==> config.mk <==
export PLATFORM = ihp-sg13g2
export DESIGN_NAME = pop_count_pipe
export DESIGN_NICKNAME = d
export VERILOG_FILES = /design/src/rtl/pop_count_pipe.sv
export SDC_FILE = /design/constraint.sdc
export NUM_CORES = 1
export LEC_CHECK = 0
export ABC_CLOCK_PERIOD_IN_PS = 2500
export BUFFER_PORTS_ARGS = -buffer_cell sg13g2_buf_2
export CORE_MARGIN = 24
export CORE_UTILIZATION = 60
export DETAILED_ROUTE_END_ITERATION = 12
export PLACE_DENSITY = 0.87
export SYNTH_ARGS = -nofsm -noshare
export SYNTH_HDL_FRONTEND = slang
export SYNTH_SLANG_ARGS = --single-unit
==> constraint.sdc <==
create_clock -name clk -period 2.5 [get_ports clk]
set_input_delay 0.125 -clock clk [delete_from_list [all_inputs] [get_ports clk]]
set_output_delay 0.125 -clock clk [all_outputs]
set_load 0.05 [all_outputs]
==> src/rtl/pop_count_pipe.sv <==
// Pipelined population counter: input register, one registered pairwise-adder level per stage,
// then an output stage that either passes the count through or sums it into a saturating frame total.
module pop_count_pipe #(
  parameter int WIDTH     = 16,
  parameter int ACC_WIDTH = 16
) (
  input  logic                 clk,
  input  logic                 rst,
  input  logic                 in_valid,
  output logic                 in_ready,
  input  logic [WIDTH-1:0]     bin,
  input  logic                 in_last,
  input  logic                 acc_mode,
  output logic                 out_valid,
  input  logic                 out_ready,
  output logic [ACC_WIDTH-1:0] out,
  output logic                 out_sat
);

  localparam int LEVELS = $clog2(WIDTH);
  localparam int CW     = $clog2(WIDTH + 1);

  logic               en;
  logic [WIDTH-1:0]   bin_q;
  logic [CW-1:0]      node [1:WIDTH-1];
  logic [LEVELS:0]    v_pipe;
  logic [LEVELS:0]    m_pipe;
  logic [LEVELS:0]    l_pipe;
  logic [CW-1:0]      count;
  logic               tail_valid;
  logic               tail_mode;
  logic               tail_last;

  logic [ACC_WIDTH-1:0] acc;
  logic                 sticky;
  logic [ACC_WIDTH:0]   sum_raw;
  logic                 sum_ovf;
  logic [ACC_WIDTH-1:0] sum_sat;

  // One shared enable freezes the whole pipeline while the result is held.
  assign en       = !out_valid || out_ready;
  assign in_ready = en;

  // Heap-indexed adder tree: node i sums children 2i and 2i+1; indices >= WIDTH are raw bits.
  // Level k occupies nodes WIDTH>>k .. (WIDTH>>(k-1))-1, so node[1] is the final count.
  always_ff @(posedge clk or posedge rst) begin
    if (rst) begin
      bin_q <= '0;
      for (int i = 1; i < WIDTH; i++) node[i] <= '0;
    end else if (en) begin
      bin_q <= bin;
      for (int i = WIDTH / 2; i < WIDTH; i++)
        node[i] <= CW'(bin_q[2*i-WIDTH]) + CW'(bin_q[2*i+1-WIDTH]);
      for (int i = 1; i < WIDTH / 2; i++)
        node[i] <= node[2*i] + node[2*i+1];
    end
  end

  always_ff @(posedge clk or posedge rst) begin
    if (rst) begin
      v_pipe <= '0;
      m_pipe <= '0;
      l_pipe <= '0;
    end else if (en) begin
      v_pipe[0] <= in_valid;
      m_pipe[0] <= acc_mode;
      l_pipe[0] <= in_last;
      for (int k = 1; k <= LEVELS; k++) begin
        v_pipe[k] <= v_pipe[k-1];
        m_pipe[k] <= m_pipe[k-1];
        l_pipe[k] <= l_pipe[k-1];
      end
    end
  end

  assign count      = node[1];
  assign tail_valid = v_pipe[LEVELS];
  assign tail_mode  = m_pipe[LEVELS];
  assign tail_last  = l_pipe[LEVELS];

  assign sum_raw = {1'b0, acc} + (ACC_WIDTH+1)'(count);
  assign sum_ovf = sum_raw[ACC_WIDTH];
  assign sum_sat = sum_ovf ? '1 : sum_raw[ACC_WIDTH-1:0];

  // A frame is in progress whenever acc or sticky is nonzero; last word returns both to zero.
  always_ff @(posedge clk or posedge rst) begin
    if (rst) begin
      out_valid <= 1'b0;
      out       <= '0;
      out_sat   <= 1'b0;
      acc       <= '0;
      sticky    <= 1'b0;
    end else if (en) begin
      if (!tail_valid) begin
        out_valid <= 1'b0;
      end else if (!tail_mode) begin
        out       <= ACC_WIDTH'(count);
        out_sat   <= 1'b0;
        out_valid <= 1'b1;
      end else if (tail_last) begin
        out       <= sum_sat;
        out_sat   <= sticky || sum_ovf;
        out_valid <= 1'b1;
        acc       <= '0;
        sticky    <= 1'b0;
      end else begin
        acc       <= sum_sat;
        sticky    <= sticky || sum_ovf;
        out_valid <= 1'b0;
      end
    end
  end

endmodule
* Yosys cells after proc, flatten, opt, wreduce, memory -nomap -nowiden
Cells that the tools add are included.
Word-level totals: bits of input ports 22, output and inout port bits 19, word-level logic and storage cells 56, bits in registers 141
Cells by class: add/sub/neg operators 16, multiplexer cells 10, equal/unequal tests 1, reductions and logical operators 5
Operator list (count):
- $mux 16 | 4
- $add 5x5->5 | 7
- $add 16x5->17 | 1
- $add 1x1->2 | 8
- $mux 1 | 6
- $reduce_and 3->1 | 2
- $logic_or 1x1->1 | 2
- $ne 2x1->1 const B | 1
- $logic_not 1->1 | 1

* Logic depth before layout (Yosys ltp)
depth after elaboration 4, gate-level depth with buffers 10, depth with buffers taken out 7

* Least setup slack after synthesis
OpenSTA, ideal clock, no wires.
kind reg2reg, start reg acc[1], end reg acc[12], setup slack 1.075 ns, arrival time 1.286 ns, data required time 2.362 ns, setup time 0.138 ns, cell stages (with the launch flop) 9, path buffers 2, clock period less this slack 1.425 ns, cells stage by stage dfrbpq_1 -> buf_8 -> a22oi_1 -> or4_1 -> a221oi_1 -> or2_1 -> buf_8 -> nand4_1 -> a221oi_1
Between the ends: cells in the longest elaborated chain, start to end 3
Ends and longest elaborated chain:
- start: declaration | line 34 | logic [ACC_WIDTH-1:0] acc;
- start signal: assignment | line 107 | acc <= sum_sat;
- $add 16x5->17 | line 81 | assign sum_raw = {1'b0, acc} + (ACC_WIDTH+1)'(count);
- $mux 16 | line 83 | assign sum_sat = sum_ovf ? '1 : sum_raw[ACC_WIDTH-1:0];
- $mux 16 | line 100 | end else if (tail_last) begin
Every way passes these cells. A chain may end at the register's enable or synchronous reset.

* Worst setup path after layout
start reg node (netlist bit count[2]), end reg out[10]
Between the ends: cells in the longest elaborated chain, start to end 4
Ends and longest elaborated chain:
- start: declaration | line 25 | logic [CW-1:0] node [1:WIDTH-1];
- start signal: indexed assignment | line 53 | node[i] <= CW'(bin_q[2*i-WIDTH]) + CW'(bin_q[2*i+1-WIDTH]);
- start signal: indexed assignment | line 55 | node[i] <= node[2*i] + node[2*i+1];
- $add 16x5->17 | line 81
- $mux 16 | line 83
- $mux 16 | line 100
- $mux 16 | line 96 | end else if (!tail_mode) begin
- end signal: assignment | line 97 | out <= ACC_WIDTH'(count);
- end signal: assignment | line 101 | out <= sum_sat;
- end: declaration | line 16 | output logic [ACC_WIDTH-1:0] out,
Every way passes these cells. The select of a mux whose other input is x is not followed.

==> metrics.md <==
| Metric | Value |
|---|---|
| Status | complete, but fails checks |
| Failing checks | max-fanout violations |
| Drt total wl | 18,330 um |
| Core area | 16,230 um^2 |
| CP peak stage delay | 0.33 ns |
| Placed Area | 10,520 um^2 |
| Vias/cell | 6.846 |
| Crit-path max FO | 8 |
| Number of DRC markers in iteration 0 | 356 |
| DRT antenna net count | 0 |
| N_diodes | 0 |
| Final min period | 1.878 ns |
| FILL cells | 706 |
| I/O Pins | 41 |
| Multi-input gate area | 4356 um^2 |
| GRT Residual Overflow | 0 |
| Initial antenna violation count | 0 |
| Crit start category | register |
| Residual DRC count | 0 |
| Slew @ Worst Pin | 0.3729 ns |
| Root Driver | buf_4 |
| Simple-gate portion of the synthesized area | 19.36% |
| Post-synthesis register bit count | 107 |
| Row cnt | 33 |
| CTS buffer count | 17 |
| # clock sinks | 107 |
| TritonCTS clock tree | done |
| Setup WS post-layout | 0.6219 ns |
| WP data required | 2.68 ns |
| Type of the tightest min-delay check | in -> async |
| Maxcap violations | 0 |
| Post-synthesis compound-gate area fraction | 11.61% |
| Peak Freq | 0.5324 GHz |
| Post-synthesis mux area share | 5.337% |
| CTS H-tree depth | 4 |
| Sequential-to-total area share from yosys stat | 51.40% |
| Vias | 4,676 |
| Max-fanout violation count | 1 |
| Setup_tns | 0 ns |
| CP arrival | 2.06 ns |
| Worst-path cell chain | buf_1, nor3_1, nand2b_1, a21oi_1, a22oi_1, buf_1, nand2b_1, nand4_1 |
| Gr usage total | 8.040% |
| # Taps | 0 |
| Slew Limit Headroom | 85.13% |
| GPL Wtd Cong | 0.4994 |
| Synth unique cells | 29 |
| Clock skew | 0.004678 ns |
| Avg Synthesized Cell Area | 17.23 um^2 |
| Period utilization | 75.13% |
| Clk buf depth | 2 |
| RSZ-0062 raised after global routing | false |
| Vias in the first global route | 4,636 |
| Kind of critical path | reg -> reg |
| Mapped Cells | 592 |
| Leak pwr | 389.5 nW |
| Largest net degree at the start of global routing | 17 |
| DRT Pass-1 Iters | 5 |
| Final net count | 702 |
| Die X | 178.4 um |
| Syn Std Cell Area | 10,200 um^2 |
| Critical path capture point type | register |
| Detail Placement HPWL | 13,190 um |
| I/O Buffers | 40 |
| Latest clock arrival within the worst-skew pair | 0.33 ns |
| Die area | 31,820 um^2 |
| Xor-xnor portion of the synthesized cell area | 6.405% |
| Setup violations, final | 0 |
| Share of cells above drive strength 1 | 8.346% |
| Register Area | 5242 um^2 |
| Crit-path slowest cell | a22oi_1 |
| Avg WL per Cell | 26.84 um |
| Peak supply drop | 7.541 mV |
| Largest family of logic cells by synthesized area | simple AND/OR/NAND/NOR gates |
| Clock transition at path regs | 0.04 ns |
| Final hold viol count | 0 |
| Fin area | 11,250 um^2 |
| Layout overhead on the synthesized area | 10.30% |
| Initial core utilization | 62.85% |
| Slew Limit Fails | 0 |
| Die height | 178.4 um |
| Pwr/cell area | 538.5 nW/um^2 |
| Worst slack, placed | 0.7075 ns |
| Syn_nets | 614 |
| Yosys warns | 1 |
| First-pass GRT wire length | 29,720 um |
| Post CTS Setup Buffer Count | 0 |
[where the power goes]
group	total [W]	internal (W)	switching (W)
Sequential	0.00347	0.00312	0.000353
Clock	0.000885	0.000488	0.000396
Combinational	0.00170	0.000748	0.000956
[what timing repair did]
| action | CTS | global route |
|---|---|---|
| endpoints found under the hold margin | 19 | 0 |
| hold buffers | 19 | 0 |
| resized for setup | 0 | 0 |
[cells in the mapped netlist]
cell      number  area (um^2)
nand2b_1       7        63.50
xor2_1         7        101.6
a21oi_1       20        181.4
nand3b_1       1        12.70
buf_8          5        117.9
or2_1          4        36.29
nor4_1         5        54.43
buf_1         29        210.5
dfrbpq_1     107         5242
and3_1         7        88.91
or3_1          3        38.10
o21ai_1       68        616.9
nor3_1        22        199.6
nand4_1       18        196.0
nor2_1        34        246.8
and2_1        16        145.2
or4_1          7        101.6
nand3_1       19        172.4
a221oi_1      11        159.7
and4_1         9        130.6
buf_2         10        90.72
nand2_1       61        442.7
mux2_1        30        544.3
a21o_1        11        139.7
xnor2_1       38        551.6
nor2b_1        5        45.36
inv_1         28        152.4
buf_4          2        29.03
a22oi_1        8        86.79
[logic make-up (layout without fill, tap and decap cells)]
| kind of cell | Yosys count | after routing |
|---|---|---|
| compound gates | 118 | 118 |
| simple gates | 218 | 218 |
| xor+xnor | 45 | 45 |
| flops | 107 | 107 |
| buf+inv | 74 | 165 |
| mux | 30 | 30 |
[metal layers]
metal / global-route usage [%] / vias up / share of wire, % / wire length (um)
Metal2: 21.14 / 2145 / 53 / 9655
Metal4: 0.2284 / 5 / 5.2 / 952
Metal1: - / 2320 / - / -
Metal5: 0 / - / 0.19 / 34
Metal3: 11.88 / 206 / 42 / 7690
[final timing paths]
path                       slack, ns  cells past startpoint  startpoint   endpoint
min                             0.11                      2         rst  v_pipe[0]
max reg2reg                     0.62                      8    count[2]    out[10]
max                             0.62                      8    count[2]    out[10]
max in group asynchronous       1.55                      5         rst    out_sat
min reg2reg                     0.30                      2   m_pipe[3]  m_pipe[4]
min in group clk                0.13                      3   out_ready  l_pipe[1]
[critical path: cells and delay by family (launching register included)]
kind            cells  cell delay (ns)
compound gates      2             0.50
buf+inv             2             0.38
flops               1             0.21
simple gates        4             0.65
[metrics by stage]
stage,hold WS (ns),instances,total power [W],util [%]
2_1_floorplan,0.2542,592,0.004776,-
3_3_place_gp,0.2771,642,0.005023,64.83
3_5_place_dp,0.2892,642,0.005124,64.83
4_1_cts,0.1021,683,0.006039,69.33
5_1_grt,0.09976,683,0.006368,69.33
6_report,0.1111,683,0.006058,69.33
[cell type report]
| cell class | count | share of cell area, % |
|---|---|---|
| Clock buffer | 17 | 3.484 |
| Clock inverter | 5 | 0.2419 |
| Inverter | 28 | 1.355 |
| Multi-Input combinational cell | 411 | 38.73 |
| Sequential cell | 107 | 46.60 |
| Timing Repair Buffer | 115 | 9.597 |
[cell usage in the layout (no fill, tap or decap), types with 20 or more instances in the layout]
cell      netlist  routed
buf_2          10      40
dfrbpq_1      107     107
a21oi_1        20      20
inv_1          28      33
nor2_1         34      34
mux2_1         30      30
nand2_1        61      61
nor3_1         22      22
o21ai_1        68      68
xnor2_1        38      38
buf_1          29      56
[registers in the layout (all words and copies together) (netlist names)]
signal	cells
out_sat	1
l_pipe	5
out	16
v_pipe	5
acc	16
out_valid	1
m_pipe	5
count	5
bin_q	16
node	36
sticky	1
(Power assumes the default switching activity.)
